**src/rtl/div_unit.sv**
```systemverilog
// Sequential signed 32-bit restoring divider: quotient on lo, remainder on hi.
// Divide-by-zero is flagged with a one-cycle done/div_zero pulse and leaves hi/lo untouched.
module div_unit (
    input  logic        clk,
    input  logic        reset,
    input  logic        div_start,
    input  logic [31:0] dividend,
    input  logic [31:0] divisor,
    output logic        busy,
    output logic        done,
    output logic        div_zero,
    output logic [31:0] hi,
    output logic [31:0] lo
);

    localparam int unsigned W  = 32;
    localparam int unsigned CW = 5;

    typedef enum logic [1:0] {
        IDLE   = 2'd0,
        RUN    = 2'd1,
        FINISH = 2'd2
    } state_e;

    state_e         state_q, state_d;
    logic [W-1:0]   quo_q, quo_d;
    logic [W-1:0]   dvs_q, dvs_d;
    logic [W-1:0]   rem_q, rem_d;
    logic [CW-1:0]  cnt_q, cnt_d;
    logic           qsign_q, qsign_d;
    logic           rsign_q, rsign_d;
    logic           busy_q, busy_d;
    logic           done_q, done_d;
    logic           dz_q, dz_d;
    logic [W-1:0]   hi_q, hi_d;
    logic [W-1:0]   lo_q, lo_d;

    logic [W:0]     shifted_rem;
    logic [W:0]     trial;

    // Partial remainder always stays below the divisor, so 32 stored bits suffice;
    // the 33-bit trial carries the sign of the subtraction.
    always_comb begin
        state_d     = state_q;
        quo_d       = quo_q;
        dvs_d       = dvs_q;
        rem_d       = rem_q;
        cnt_d       = cnt_q;
        qsign_d     = qsign_q;
        rsign_d     = rsign_q;
        busy_d      = busy_q;
        done_d      = 1'b0;
        dz_d        = 1'b0;
        hi_d        = hi_q;
        lo_d        = lo_q;
        shifted_rem = {rem_q, quo_q[W-1]};
        trial       = shifted_rem - {1'b0, dvs_q};

        case (state_q)
            IDLE: begin
                if (div_start) begin
                    if (divisor == '0) begin
                        done_d = 1'b1;
                        dz_d   = 1'b1;
                    end else begin
                        quo_d   = dividend[W-1] ? W'(-dividend) : dividend;
                        dvs_d   = divisor[W-1]  ? W'(-divisor)  : divisor;
                        rem_d   = '0;
                        cnt_d   = '0;
                        qsign_d = dividend[W-1] ^ divisor[W-1];
                        rsign_d = dividend[W-1];
                        busy_d  = 1'b1;
                        state_d = RUN;
                    end
                end
            end
            RUN: begin
                rem_d = trial[W] ? shifted_rem[W-1:0] : trial[W-1:0];
                quo_d = {quo_q[W-2:0], ~trial[W]};
                cnt_d = cnt_q + CW'(1);
                if (cnt_q == CW'(W - 1)) begin
                    state_d = FINISH;
                end
            end
            FINISH: begin
                lo_d    = qsign_q ? W'(-quo_q) : quo_q;
                hi_d    = rsign_q ? W'(-rem_q) : rem_q;
                busy_d  = 1'b0;
                done_d  = 1'b1;
                state_d = IDLE;
            end
            default: begin
                state_d = IDLE;
            end
        endcase
    end

    always_ff @(posedge clk or posedge reset) begin
        if (reset) begin
            state_q <= IDLE;
            quo_q   <= '0;
            dvs_q   <= '0;
            rem_q   <= '0;
            cnt_q   <= '0;
            qsign_q <= 1'b0;
            rsign_q <= 1'b0;
            busy_q  <= 1'b0;
            done_q  <= 1'b0;
            dz_q    <= 1'b0;
            hi_q    <= '0;
            lo_q    <= '0;
        end else begin
            state_q <= state_d;
            quo_q   <= quo_d;
            dvs_q   <= dvs_d;
            rem_q   <= rem_d;
            cnt_q   <= cnt_d;
            qsign_q <= qsign_d;
            rsign_q <= rsign_d;
            busy_q  <= busy_d;
            done_q  <= done_d;
            dz_q    <= dz_d;
            hi_q    <= hi_d;
            lo_q    <= lo_d;
        end
    end

    assign busy     = busy_q;
    assign done     = done_q;
    assign div_zero = dz_q;
    assign hi       = hi_q;
    assign lo       = lo_q;

endmodule

```
**config.mk**
```make
export PLATFORM = ihp-sg13g2
export DESIGN_NAME = div_unit
export DESIGN_NICKNAME = d
export VERILOG_FILES = /design/src/rtl/div_unit.sv
export SDC_FILE = /design/constraint.sdc
export NUM_CORES = 1
export LEC_CHECK = 0
export BUFFER_PORTS_ARGS = -buffer_cell sg13g2_buf_1
export CAP_MARGIN = 20
export CORE_ASPECT_RATIO = 0.6
export CORE_UTILIZATION = 58
export CTS_BUF_LIST = sg13g2_buf_8
export CTS_CLUSTER_SIZE = 8
export DETAILED_ROUTE_END_ITERATION = 7
export PLACE_DENSITY = 0.8
export SETUP_SLACK_MARGIN = 0.2
export SLEW_MARGIN = 10
export SYNTH_ARGS = -nofsm -noshare
export SYNTH_HDL_FRONTEND = slang
export SYNTH_SLANG_ARGS = --single-unit
```
**constraint.sdc**
```tcl
create_clock -name clk -period 3.9 [get_ports clk]
set_clock_uncertainty 0.2 [all_clocks]
set_input_delay 0.195 -clock clk [delete_from_list [all_inputs] [get_ports clk]]
set_output_delay 0.195 -clock clk [all_outputs]
set_load 0.1 [all_outputs]
```
== Word-level counts from Yosys, hierarchy flattened ==
Index checks and enable logic that the tools add are counted.

* Div/mod/pow operators: 0
* Bitwise operators: 3
* Add/subtract/negate cells: 6
* Reduce and logical (&&, ||, !) cells: 8
* Order comparisons: 0
* Muxes and demuxes: 25
* Shifts and indexed selects: 0
* Multipliers: 0
* Eq/ne operators: 6

{| class="wikitable"
|+ Operator list
! operator !! number
|-
| $mux 32 || 9
|-
| $neg 32->32 || 4
|-
| $pmux 32 s2 || 2
|-
| $sub 33x32->33 || 1
|-
| $logic_not 32->1 || 1
|-
| $reduce_and 3->1 || 4
|-
| $mux 5 || 2
|-
| $pmux 5 s2 || 1
|-
| $mux 2 || 3
|-
| $ne 2x2->1 const B || 3
|-
| $add 5x1->5 const B || 1
|-
| $eq 5x5->1 const B || 1
|-
| $mux 1 || 5
|-
| $pmux 1 s2 || 2
|-
| $pmux 2 s2 || 1
|-
| $reduce_bool 2->1 || 2
|-
| $eq 2x1->1 const B || 1
|-
| $eq 2x2->1 const B || 1
|-
| $logic_not 2->1 || 1
|-
| $not 1->1 || 2
|-
| $xor 1x1->1 || 1
|}

* Memory bits (read-only): 0
* Memory bits (writable): 0
* Register bits: 172
* Bits in latches: 0
* Input bits: 67
* Output and inout port bits: 67
* Memories kept: 0

== Logic depth before layout (Yosys ltp) ==
Gate-level depths: netlist of the first run.

* Word-level depth: 5
* Mapped depth: 18

== Worst setup path after synthesis of the first run ==
OpenSTA, ideal clock, no wires.

* Kind: register -> register
* From: register rem_q[0]
* To: register hi_q[31], in the netlist hi[31]
* Arrival time: 2.251 ns
* Setup time: 0.126 ns
* Clock period less this slack: 2.577 ns
* Buffers on the path: 6
* Setup slack: 1.323 ns
* Stages on the path, launching flop included: 19
* Cells stage by stage: dfrbpq_1 > buf_8 > or3_1 > buf_4 > nor4_2 > nand3_1 > buf_4 > or4_1 > buf_4 > or4_1 > or3_1 > buf_4 > or4_1 > buf_4 > or3_1 > or2_1 > o21ai_1 > xnor2_1 > o21ai_1

* Cells in the longest elaborated chain, start to end: 2

{| class="wikitable"
|+ RTL lines
! item !! RTL line !! text
|-
| start, declared || 28 || <nowiki>logic [W-1:0] rem_q, rem_d;</nowiki>
|-
| start signal, assigned || 116 || <nowiki>rem_q <= rem_d;</nowiki>
|-
| $neg 32->32 || 87 || <nowiki>hi_d = rsign_q ? W'(-rem_q) : rem_q;</nowiki>
|-
| $mux 32 || 87 ||
|-
| end signal, assigned || 123 || <nowiki>hi_q <= hi_d;</nowiki>
|-
| end, declared || 35 || <nowiki>logic [W-1:0] hi_q, hi_d;</nowiki>
|}

Every way passes these cells.
A chain may end at the register's enable or synchronous reset.

== Worst setup path after layout of the first run ==
* From: input divisor[1]
* To: register quo_q[31]

* Cells in the longest elaborated chain, start to end: 3

{| class="wikitable"
|+ RTL lines
! item !! RTL line !! text
|-
| start, declared || 8 || <nowiki>input logic [31:0] divisor,</nowiki>
|-
| $logic_not 32->1 || 62 || <nowiki>if (divisor == '0) begin</nowiki>
|-
| $ne 2x2->1 (no line) || -- ||
|-
| $reduce_and 3->1 (no line) || -- ||
|-
| end signal, assigned || 114 || <nowiki>quo_q <= quo_d;</nowiki>
|-
| end, declared || 26 || <nowiki>logic [W-1:0] quo_q, quo_d;</nowiki>
|}

Every way passes these cells.

==> results of run 1 <==
[registers in the layout, summed over array words and instances, names as in the netlist, 2 cells and up]
name and cells:
dvs_q 32, rem_q 32, cnt_q 5, lo 32, state_q 2, hi 32
quo_q 32
[cells in the mapped netlist (11+ instances only)]
| library cell | instances | area [µm²] |
|---|---|---|
| or2_1 | 22 | 200 |
| a21oi_1 | 81 | 735 |
| xor2_1 | 92 | 1340 |
| nor2b_1 | 33 | 299 |
| nor3_1 | 39 | 354 |
| o21ai_1 | 225 | 2040 |
| buf_1 | 76 | 552 |
| dfrbpq_1 | 172 | 8430 |
| nand2b_1 | 49 | 445 |
| inv_1 | 56 | 305 |
| nand3_1 | 16 | 145 |
| nor2_1 | 100 | 726 |
| a221oi_1 | 12 | 174 |
| nand4_1 | 11 | 120 |
| buf_2 | 31 | 281 |
| or3_1 | 18 | 229 |
| nor4_1 | 18 | 196 |
| buf_4 | 15 | 218 |
| nand2_1 | 222 | 1610 |
| xnor2_1 | 90 | 1310 |
| nor3_2 | 11 | 180 |
[area by class of cell]
class | instances | share of cell area, %
clock buffers | 49 | 4.97
clock inverters | 12 | 0.281
inverters | 56 | 1.31
multi-input cells | 1096 | 46.8
flip-flops and latches | 172 | 36.2
repair buffers | 290 | 10.4
[cells by family after synthesis]
| logic type | after synthesis |
|---|---|
| compound gates | 333 |
| xor+xnor | 182 |
| buf+inv | 185 |
| flops | 172 |
| mux | 4 |
| simple gates | 577 |
[cell usage in the layout, fill, tap and decap left out]
| master | instances |
|---|---|
| nor2b_1 | 33 |
| buf_2 | 3 |
| or4_1 | 10 |
| xnor2_1 | 90 |
| or2_1 | 22 |
| nor2_1 | 100 |
| and3_1 | 2 |
| nor4_2 | 7 |
| nor4_1 | 18 |
| a21oi_1 | 81 |
| nand3b_1 | 4 |
| a21o_1 | 6 |
| a22oi_1 | 8 |
| dlygate4sd3_1 | 34 |
| inv_1 | 68 |
| a221oi_1 | 12 |
| a21oi_2 | 1 |
| and4_1 | 3 |
| nand4_1 | 11 |
| nand2b_1 | 49 |
| dfrbpq_1 | 172 |
| o21ai_1 | 225 |
| buf_1 | 253 |
| nand3_1 | 16 |
| buf_8 | 49 |
| or3_1 | 18 |
| nand2b_2 | 2 |
| mux2_1 | 4 |
| nor3_1 | 39 |
| nor3_2 | 11 |
| xor2_1 | 92 |
| nand2_1 | 222 |
| and2_1 | 10 |
[routing by layer]
| layer | GRT usage, % | vias to the layer above | share of wire (%) |
|---|---|---|---|
| Metal1 | - | 5376 | - |
| Metal2 | 22.9 | 4781 | 45 |
| Metal5 | 0 | - | 0.39 |
| Metal4 | 0.0504 | 14 | 2.1 |
| Metal3 | 21.0 | 224 | 52 |
[tightest hold or removal path: stages]
cell	delay, ns
buf_1	0.09
xnor2_1	0.09
nand2_1	0.06
o21ai_1	0.04
[stage by stage]
| stage | setup WS [ns] | instance area [µm²] | total power, mW | util (%) |
|---|---|---|---|---|
| after global routing | 0.269 | 23300 | 9.54 | 66.3 |
| after CTS | 0.431 | 23200 | 8.94 | 66.2 |
| final | 0.489 | 23300 | 9.02 | 66.3 |
| after global placement | 0.703 | 21500 | 7.30 | 61.2 |
| after detailed placement | 0.525 | 21500 | 7.45 | 61.2 |
| after floorplan | 0.374 | 20800 | 6.77 | - |
[power by group through the flow]
stage / sequential [mW] / combinational (mW) / clock [mW]
after detailed placement: 3.85 / 3.60 / 0
after CTS: 3.83 / 3.63 / 1.47
after global routing: 3.91 / 4.07 / 1.56
after floorplan: 3.66 / 3.11 / 0
final: 3.85 / 3.71 / 1.47
after global placement: 3.83 / 3.47 / 0
[final timing paths]
| path | slack (ns) | cells past startpoint | startpoint | end |
|---|---|---|---|---|
| max in group asynchronous | 2.44 | 6 | reset | dvs_q[1] |
| worst min-delay path | 0.01 | 4 | divisor[19] | dvs_q[19] |
| worst max-delay path | 0.49 | 17 | divisor[1] | quo_q[31] |
| min in group asynchronous | 0.04 | 2 | reset | lo[27] |
| worst min register to register | 0.08 | 2 | hi[12] | hi[12] |
| worst max register to register | 0.63 | 14 | quo_q[31] | rem_q[21] |
[timing repair]
| action | CTS | global route |
|---|---|---|
| hold buffers | 34 | 0 |
| setup buffers | 0 | 2 |
| endpoints found under the hold margin | 34 | 0 |
| setup endpoints to repair | 0 | 9 |
==> flow_metrics.env, run 1 <==
export IMPL_taps=0
export IMPL_finalCriticalPeriod_ns=3.41
export IMPL_switching_power_mw=3.27
export IMPL_multi_input_area_um2=10900
export IMPL_grt_overflow_total=0
export IMPL_post_place_cells=1578
export IMPL_failed_checks="fanout limit"
export IMPL_swShare_pct=36.2
export IMPL_die_w_um=280
export IMPL_syn_to_final_growth_pct=11.6
export IMPL_crit_chain="dlygate4sd3_1 -> buf_1 -> nor4_2 -> nand4_1 -> nor4_2 -> and4_1 -> nand4_1 -> buf_2 -> nand3b_1 -> or3_1 -> a21oi_1 -> or2_1 -> nor2_1 -> buf_1 -> nand4_1 -> dlygate4sd3_1 -> nand2_1"
export IMPL_drtPass1Iterations=5
export IMPL_grt_max_degree=17
export IMPL_grt_pass1_vias=10753
export IMPL_p_int_mw=5.75
export IMPL_pin_count=134
export IMPL_postRouteAntennaNets=0
export IMPL_ir_drop_mv=15.7
export IMPL_synth_flop_cell="dfrbpq_1"
export IMPL_setup_tns_ns=0
export IMPL_hold_class="input pin to register"
export IMPL_chipHeight_um=182
export IMPL_ys_warn_count=1
export IMPL_drv_fanout=1
export IMPL_cp_start_kind="input pin"
export IMPL_clock_fmax_mhz=293
export IMPL_synth_compound_area_share_pct=15.0
export IMPL_clk_pin_slew_ns=0.03
export IMPL_clock_root_buffer="buf_8"
export IMPL_grt_util_all_layers_pct=11.0
export IMPL_cp_end_kind="register"
export IMPL_route_metal4_wl_um=899
export IMPL_drc=0
export IMPL_synth_mux_area_fraction_pct=0.348
export IMPL_layout_cells_non_filler=1675
export IMPL_cts_tree="built"
export IMPL_power_frac_seq_pct=42.6
export IMPL_clkSinkCount=172
export IMPL_crit_path_frequent_cell="nand4_1"
export IMPL_worstPathRequired_ns=3.88
export IMPL_path_class="input pin to register"
export IMPL_path_buf_inv=5
export IMPL_cts_resized=0
export IMPL_dp_hpwl_mm=34.0
export IMPL_clkPwrFrac_pct=16.3
export IMPL_power_frac_comb_pct=41.1
export IMPL_core_um2=35100
export IMPL_metal3_length_mm=22.1
export IMPL_synthCells=1453
export IMPL_finalSetupViolations=0
export IMPL_antenna_cells=0
export IMPL_synth_comb_area_leader="simple AND/OR/NAND/NOR gates"
export IMPL_cp_data_arrival_time_ns=3.39
export IMPL_regArea_um2=8430
export IMPL_wirelength_mm=42.5
export IMPL_ctsHtreeMaxLevel=5
export IMPL_synth_xor_area_share_pct=12.7
export IMPL_crit_fanout=8
export IMPL_gp_congestion=0.519
export IMPL_nets=1732
export IMPL_drt_iter0_drc=595
export IMPL_synth_seq_cells=172
export IMPL_status="finished, violations left"
export IMPL_fp_row_count=38
export IMPL_min_period_over_period_pct=87.5
export IMPL_clock_path_buffers=3
export IMPL_finalHoldViolations=0
export IMPL_slew_viol_final=0
export IMPL_insertion_delay_ns=0.31
export IMPL_routed_via_density=6.21
export IMPL_synth_simple_area_share_pct=24.2
export IMPL_metal2Wirelength_mm=19.3
export IMPL_drv_cap=0
export IMPL_synth_distinct_cells=33
export IMPL_wl_per_cell_um=25.4
export IMPL_cts_buffers=49
export IMPL_antenna_found_initial=0
export IMPL_netlist_area_um2=20800
export IMPL_max_slew_margin_pct=82.2
export IMPL_p_leak_nw=878
export IMPL_vias=10395
export IMPL_avgSynthCellArea_um2=14.3
export IMPL_slowest_delay_ns=0.39
export IMPL_critPathTopFamily="simple AND/OR/NAND/NOR gates"
export IMPL_slowest_stage="dlygate4sd3_1"
export IMPL_cellPowerDensity_nw_per_um2=388
export IMPL_worst_pin_slew_ns=0.446
export IMPL_yosysSeqAreaShare_pct=40.5
export IMPL_drive_gt1_share_pct=4.36
export IMPL_rsz0062_at_grt="no"
export IMPL_io_buffers=133
export IMPL_syn_nets=1520
export IMPL_grt_pass1_wl_mm=67.5
export IMPL_fillers=1722
export IMPL_finalHoldWorstSlack_ns=0.0127
export IMPL_start_util_pct=59.4
export IMPL_die_area_um2=50800
Note: power is estimated with default switching activity, not from simulation.
==> inputs of run 2 (changes only) <==
CORE_UTILIZATION = 55   (was 58)
MAX_ROUTING_LAYER = Metal4   (was unset)
PLACE_DENSITY = 0.77   (was 0.8)
==> run 2 against run 1 <==
Against the previous run: the flow still finishes with violations (fanout limit); sequential share of layout area hardly changed; core utilization shrank 3.3 points; largest power group unchanged; global-route usage increased by 3.4 points; fmax about the same; cell count hardly changed; combinational power decreased by 1%; critical path type unchanged; count of clock-buffer cells in the layout is the same; clock power barely moved; sequential power hardly changed; non-clock buffer count up 1; register-to-register slack improved by 0.27 ns.
==> flow_metrics.env, run 2 (synthesis gave the netlist of run 1 again) <==
export IMPL_status="finished, violations left"
export IMPL_failed_checks="fanout limit"
export IMPL_min_period_over_period_pct=87.4
export IMPL_p_leak_nw=985
export IMPL_setup_tns_ns=0
export IMPL_fillers=1924
export IMPL_ir_drop_mv=28.5
export IMPL_rrSetupSlack_ns=0.90
export IMPL_die_w_um=286
export IMPL_start_util_pct=56.4
export IMPL_grt_overflow_total=0
export IMPL_crit_path_frequent_cell="nand4_1"
export IMPL_finalPower_mw=8.99
export IMPL_final_area_um2=23300
export IMPL_critPathTopFamily="simple AND/OR/NAND/NOR gates"
export IMPL_drv_cap=0
export IMPL_path_buf_inv=4
export IMPL_antenna_found_initial=0
export IMPL_clkSinkCount=172
export IMPL_placedInstanceArea_um2=21500
export IMPL_clock_path_buffers=3
export IMPL_finalHoldViolations=0
export IMPL_grt_pass1_wl_mm=66.1
export IMPL_r2r_cells=14
export IMPL_cp_start_kind="input pin"
export IMPL_worstPathRequired_ns=3.88
export IMPL_wirelength_mm=41.8
export IMPL_grt_pass1_vias=10603
export IMPL_slowest_stage="dlygate4sd3_1"
export IMPL_hold_class="input pin to register"
export IMPL_drt_iter0_drc=510
export IMPL_most_common_layout_cells="buf_1, o21ai_1, nand2_1"
export IMPL_clk_pin_slew_ns=0.03
export IMPL_holdPathEnd="rsign_q"
export IMPL_timing_rr_start="rem_q[1]"
export IMPL_drive_gt1_share_pct=4.18
export IMPL_core_um2=36900
export IMPL_crit_chain="dlygate4sd3_1 -> buf_1 -> nor4_2 -> nand4_1 -> nor4_2 -> and4_1 -> nand4_1 -> nand3b_1 -> or3_1 -> a21oi_1 -> or2_1 -> nor2_1 -> buf_1 -> nand4_1 -> dlygate4sd3_1 -> nand2_1"
export IMPL_cts_tree="built"
export IMPL_finalCriticalPeriod_ns=3.41
export IMPL_path_class="input pin to register"
export IMPL_rsz0062_at_grt="no"
export IMPL_cellPowerDensity_nw_per_um2=386
export IMPL_chipHeight_um=186
export IMPL_slew_viol_final=0
export IMPL_final_common_cell="buf_1"
export IMPL_clock_fmax_mhz=293
export IMPL_drv_fanout=1
export IMPL_max_slew_margin_pct=82.3
export IMPL_nets=1733
export IMPL_drtPass1Iterations=4
export IMPL_taps=0
export IMPL_ctsHtreeMaxLevel=5
export IMPL_worstReg2RegEnd="rem_q[4]"
export IMPL_crit_fanout=8
export IMPL_io_buffers=133
export IMPL_grt_max_degree=17
export IMPL_finalSetupViolations=0
export IMPL_cp_end_kind="register"
export IMPL_cts_buffers=49
export IMPL_insertion_delay_ns=0.31
export IMPL_clock_root_buffer="buf_8"
export IMPL_die_area_um2=53200
export IMPL_syn_to_final_growth_pct=11.7
export IMPL_hold_depth=3
export IMPL_gp_congestion=0.628
export IMPL_antenna_cells=0
export IMPL_cts_resized=0
export IMPL_fp_row_count=39
export IMPL_hold_buffers=36
export IMPL_pin_count=134
export IMPL_vias=10164
export IMPL_routed_via_density=6.06
export IMPL_finalHoldWorstSlack_ns=0.0164
export IMPL_drc=0
export IMPL_postCtsSetupRepairBufs=0
export IMPL_wl_per_cell_um=25.0
export IMPL_grt_util_all_layers_pct=14.4
export IMPL_min_delay_start="dividend[31]"
export IMPL_postRouteAntennaNets=0
export IMPL_slowest_delay_ns=0.38
export IMPL_dp_hpwl_mm=33.5
export IMPL_worst_pin_slew_ns=0.445
export IMPL_cp_data_arrival_time_ns=3.39
run 2: cell count changes in the layout (fill, tap and decap cells not counted), sizes merged:
cell,previous run,this run
dlygate4sd3,34,36
buf,305,304
run 2: worst register-to-register path, stage delays in order (launching register included):
cell	delay, ns
dfrbpq_1	0.29
nand2b_1	0.12
and3_1	0.12
a221oi_1	0.17
buf_1	0.16
nor4_1	0.08
nor4_2	0.26
or4_1	0.20
nand4_1	0.25
and4_1	0.17
or4_1	0.25
buf_1	0.18
nor4_1	0.22
xnor2_1	0.13
o21ai_1	0.06
run 2: metrics by stage:
stage	utilization, %	instances	worst slack, ns
floorplan	-	1453	0.374
global placement	58.1	1579	0.793
detailed placement	58.1	1579	0.628
CTS	63.0	1676	0.516
global route	63.0	1676	0.245
finish	63.0	1676	0.491
run 2: worst max-delay path by stage:
stage,start,endpoint,cells past startpoint
floorplan,reset,busy,1
global placement,divisor[1],rem_q[8],16
detailed placement,divisor[0],rem_q[3],16
CTS,divisor[0],quo_q[31],16
global route,divisor[1],quo_q[31],16
finish,divisor[1],quo_q[31],16
run 2: routing by layer:
layer	part of all wire (%)	vias up	wire [µm]	track usage [%]
Metal3	54	133	22600	20.4
Metal4	1.5	0	635	0
Metal5	0	-	0	-
Metal1	-	5371	-	-
Metal2	44	4660	18600	21.0
run 2: final cells by class:
| class | instances | area (µm²) | share of cell area, % |
|---|---|---|---|
| clock inverters | 12 | 65.3 | 0.281 |
| inverters | 56 | 305 | 1.31 |
| flip-flops and latches | 172 | 8430 | 36.2 |
| clock buffers | 49 | 1160 | 4.97 |
| multi-input cells | 1096 | 10900 | 46.8 |
| repair buffers | 291 | 2440 | 10.5 |
run 2: power breakdown:
group	switching, mW	internal [mW]	total (mW)
clock	0.549	0.929	1.48
combinational	2.12	1.54	3.66
sequential	0.564	3.28	3.85
==> inputs of run 3 (changes only) <==
ABC_CLOCK_PERIOD_IN_PS = 3900   (was unset)
BUFFER_PORTS_ARGS = unset   (was -buffer_cell sg13g2_buf_1)
DONT_BUFFER_PORTS = 1   (was unset)
PLACE_DENSITY = 0.72   (was 0.77)
==> run 3 against run 2 <==
Against the previous run: the run still ends with fanout limit unresolved; global-route usage increased by 0.53 points; non-clock buffer count decreased by 74; die area is the same; sequential cell count unchanged; first-iteration DRC count down 2.5%; wire length increased by 4.3%; combinational power decreased by 4%; hold slack gained 0.018 ns; count of clock-buffer cells in the layout did not move; largest cell class unchanged.
==> flow_metrics.env, run 3 (synthesis gave the netlist of run 1 again) <==
export IMPL_die_w_um=286
export IMPL_slowest_stage="dlygate4sd3_1"
export IMPL_syn_to_final_growth_pct=11.7
export IMPL_wirelength_mm=43.6
export IMPL_drtPass1Iterations=5
export IMPL_dp_hpwl_mm=33.1
export IMPL_drive_gt1_share_pct=4.43
export IMPL_clkSinkCount=172
export IMPL_slowest_delay_ns=0.43
export IMPL_antenna_found_initial=0
export IMPL_setup_tns_ns=0
export IMPL_drv_cap=0
export IMPL_layout_setup_ws_ns=0.502
export IMPL_die_area_um2=53200
export IMPL_failed_checks="fanout limit"
export IMPL_clock_fmax_mhz=294
export IMPL_hold_class="input pin to register"
export IMPL_r2r_cells=13
export IMPL_worstPathRequired_ns=3.88
export IMPL_cellPowerDensity_nw_per_um2=387
export IMPL_nets=1659
export IMPL_rsz0062_at_grt="no"
export IMPL_antenna_cells=0
export IMPL_grt_max_degree=33
export IMPL_finalHoldWorstSlack_ns=0.0349
export IMPL_cp_data_arrival_time_ns=3.38
export IMPL_ir_drop_mv=13.3
export IMPL_wl_per_cell_um=27.2
export IMPL_drc=0
export IMPL_worst_pin_slew_ns=0.545
export IMPL_critPathTopFamily="simple AND/OR/NAND/NOR gates"
export IMPL_rrSetupSlack_ns=0.78
export IMPL_crit_chain="dlygate4sd3_1 -> nor4_2 -> nand4_1 -> nor4_2 -> and4_1 -> nand4_1 -> nand3b_1 -> or3_1 -> a21oi_1 -> or2_1 -> buf_1 -> buf_1 -> buf_1 -> buf_1 -> nand2_1 -> o21ai_1"
export IMPL_slew_viol_final=0
export IMPL_min_period_over_period_pct=87.1
export IMPL_postRouteAntennaNets=0
export IMPL_cts_resized=0
export IMPL_grt_util_all_layers_pct=14.9
export IMPL_clock_path_buffers=3
export IMPL_cp_start_kind="input pin"
export IMPL_drv_fanout=1
export IMPL_max_slew_margin_pct=78.3
export IMPL_path_buf_inv=5
export IMPL_clk_pin_slew_ns=0.03
export IMPL_taps=0
export IMPL_routed_via_density=6.28
export IMPL_fp_row_count=39
export IMPL_io_buffers=0
export IMPL_p_leak_nw=1000
export IMPL_crit_path_frequent_cell="buf_1"
export IMPL_cts_tree="built"
export IMPL_crit_fanout=8
export IMPL_path_class="input pin to register"
export IMPL_pin_count=134
export IMPL_vias=10059
export IMPL_postCtsSetupRepairBufs=0
export IMPL_cp_end_kind="register"
export IMPL_min_delay_start="divisor[25]"
export IMPL_drt_iter0_drc=497
export IMPL_grt_pass1_wl_mm=67.7
export IMPL_status="finished, violations left"
export IMPL_timing_rr_start="rem_q[1]"
export IMPL_finalHoldViolations=0
export IMPL_core_um2=36900
export IMPL_gp_congestion=0.637
export IMPL_start_util_pct=56.4
export IMPL_insertion_delay_ns=0.32
export IMPL_finalSetupViolations=0
export IMPL_cts_buffers=49
export IMPL_clock_root_buffer="buf_8"
export IMPL_preCtsSetupSlack_ns=0.724
export IMPL_most_common_layout_cells="o21ai_1, nand2_1, dfrbpq_1"
export IMPL_hold_depth=4
export IMPL_ctsHtreeMaxLevel=5
export IMPL_finalCriticalPeriod_ns=3.40
export IMPL_grt_pass1_vias=10522
export IMPL_grt_overflow_total=0
export IMPL_worstReg2RegEnd="rem_q[4]"
export IMPL_chipHeight_um=186
export IMPL_final_common_cell="o21ai_1"
export IMPL_holdPathEnd="done"
export IMPL_hold_buffers=94
run 3: changes by cell type in the layout (fill, tap and decap cells not counted):
cell	delta
dlygate4sd3_1	+58
buf_1	-133
buf_2	+1
run 3: worst max path at each step:
stage	to	slack, ns	from	cells after the start
2_1_floorplan	busy	0.37	reset	1
3_3_place_gp	rem_q[8]	0.82	divisor[1]	15
3_5_place_dp	rem_q[2]	0.72	divisor[1]	15
4_1_cts	rem_q[2]	0.58	divisor[0]	16
5_1_grt	rem_q[2]	0.27	divisor[0]	16
6_report	rem_q[2]	0.50	divisor[0]	16
run 3: metrics by stage:
stage	utilization, %	instances	power (mW)	instance area (µm²)
5_1_grt	63.0	1602	9.54	23300
2_1_floorplan	-	1453	6.77	20800
3_3_place_gp	55.3	1437	7.29	20400
4_1_cts	62.8	1592	8.95	23200
6_report	63.0	1602	9.01	23300
3_5_place_dp	55.3	1437	7.39	20400
run 3: layout make-up:
type                    instances  area, µm²
clock buffers                  49       1160
clock inverters                12       65.3
fillers                      1859      13700
inverters                      56        305
multi-input cells            1096      10900
flip-flops and latches        172       8430
repair buffers                217       2430
run 3: routing by layer:
metal   wire length, µm  global-route usage [%]
Metal2            19200                    21.8
Metal3            23600                    21.0
Metal5                0                       -
Metal4              827                  0.0990
run 3: tightest hold or removal path: stages:
cell and delay [ns]:
nor2_1 0.03, nand3b_1 0.08, or3_1 0.12, o21ai_1 0.07
run 3: report_power, final:
group / internal (mW) / switching (mW) / total, mW
clock network: 0.929 / 0.535 / 1.46
logic: 1.56 / 1.97 / 3.53
registers: 3.28 / 0.738 / 4.02
total: 5.77 / 3.24 / 9.01
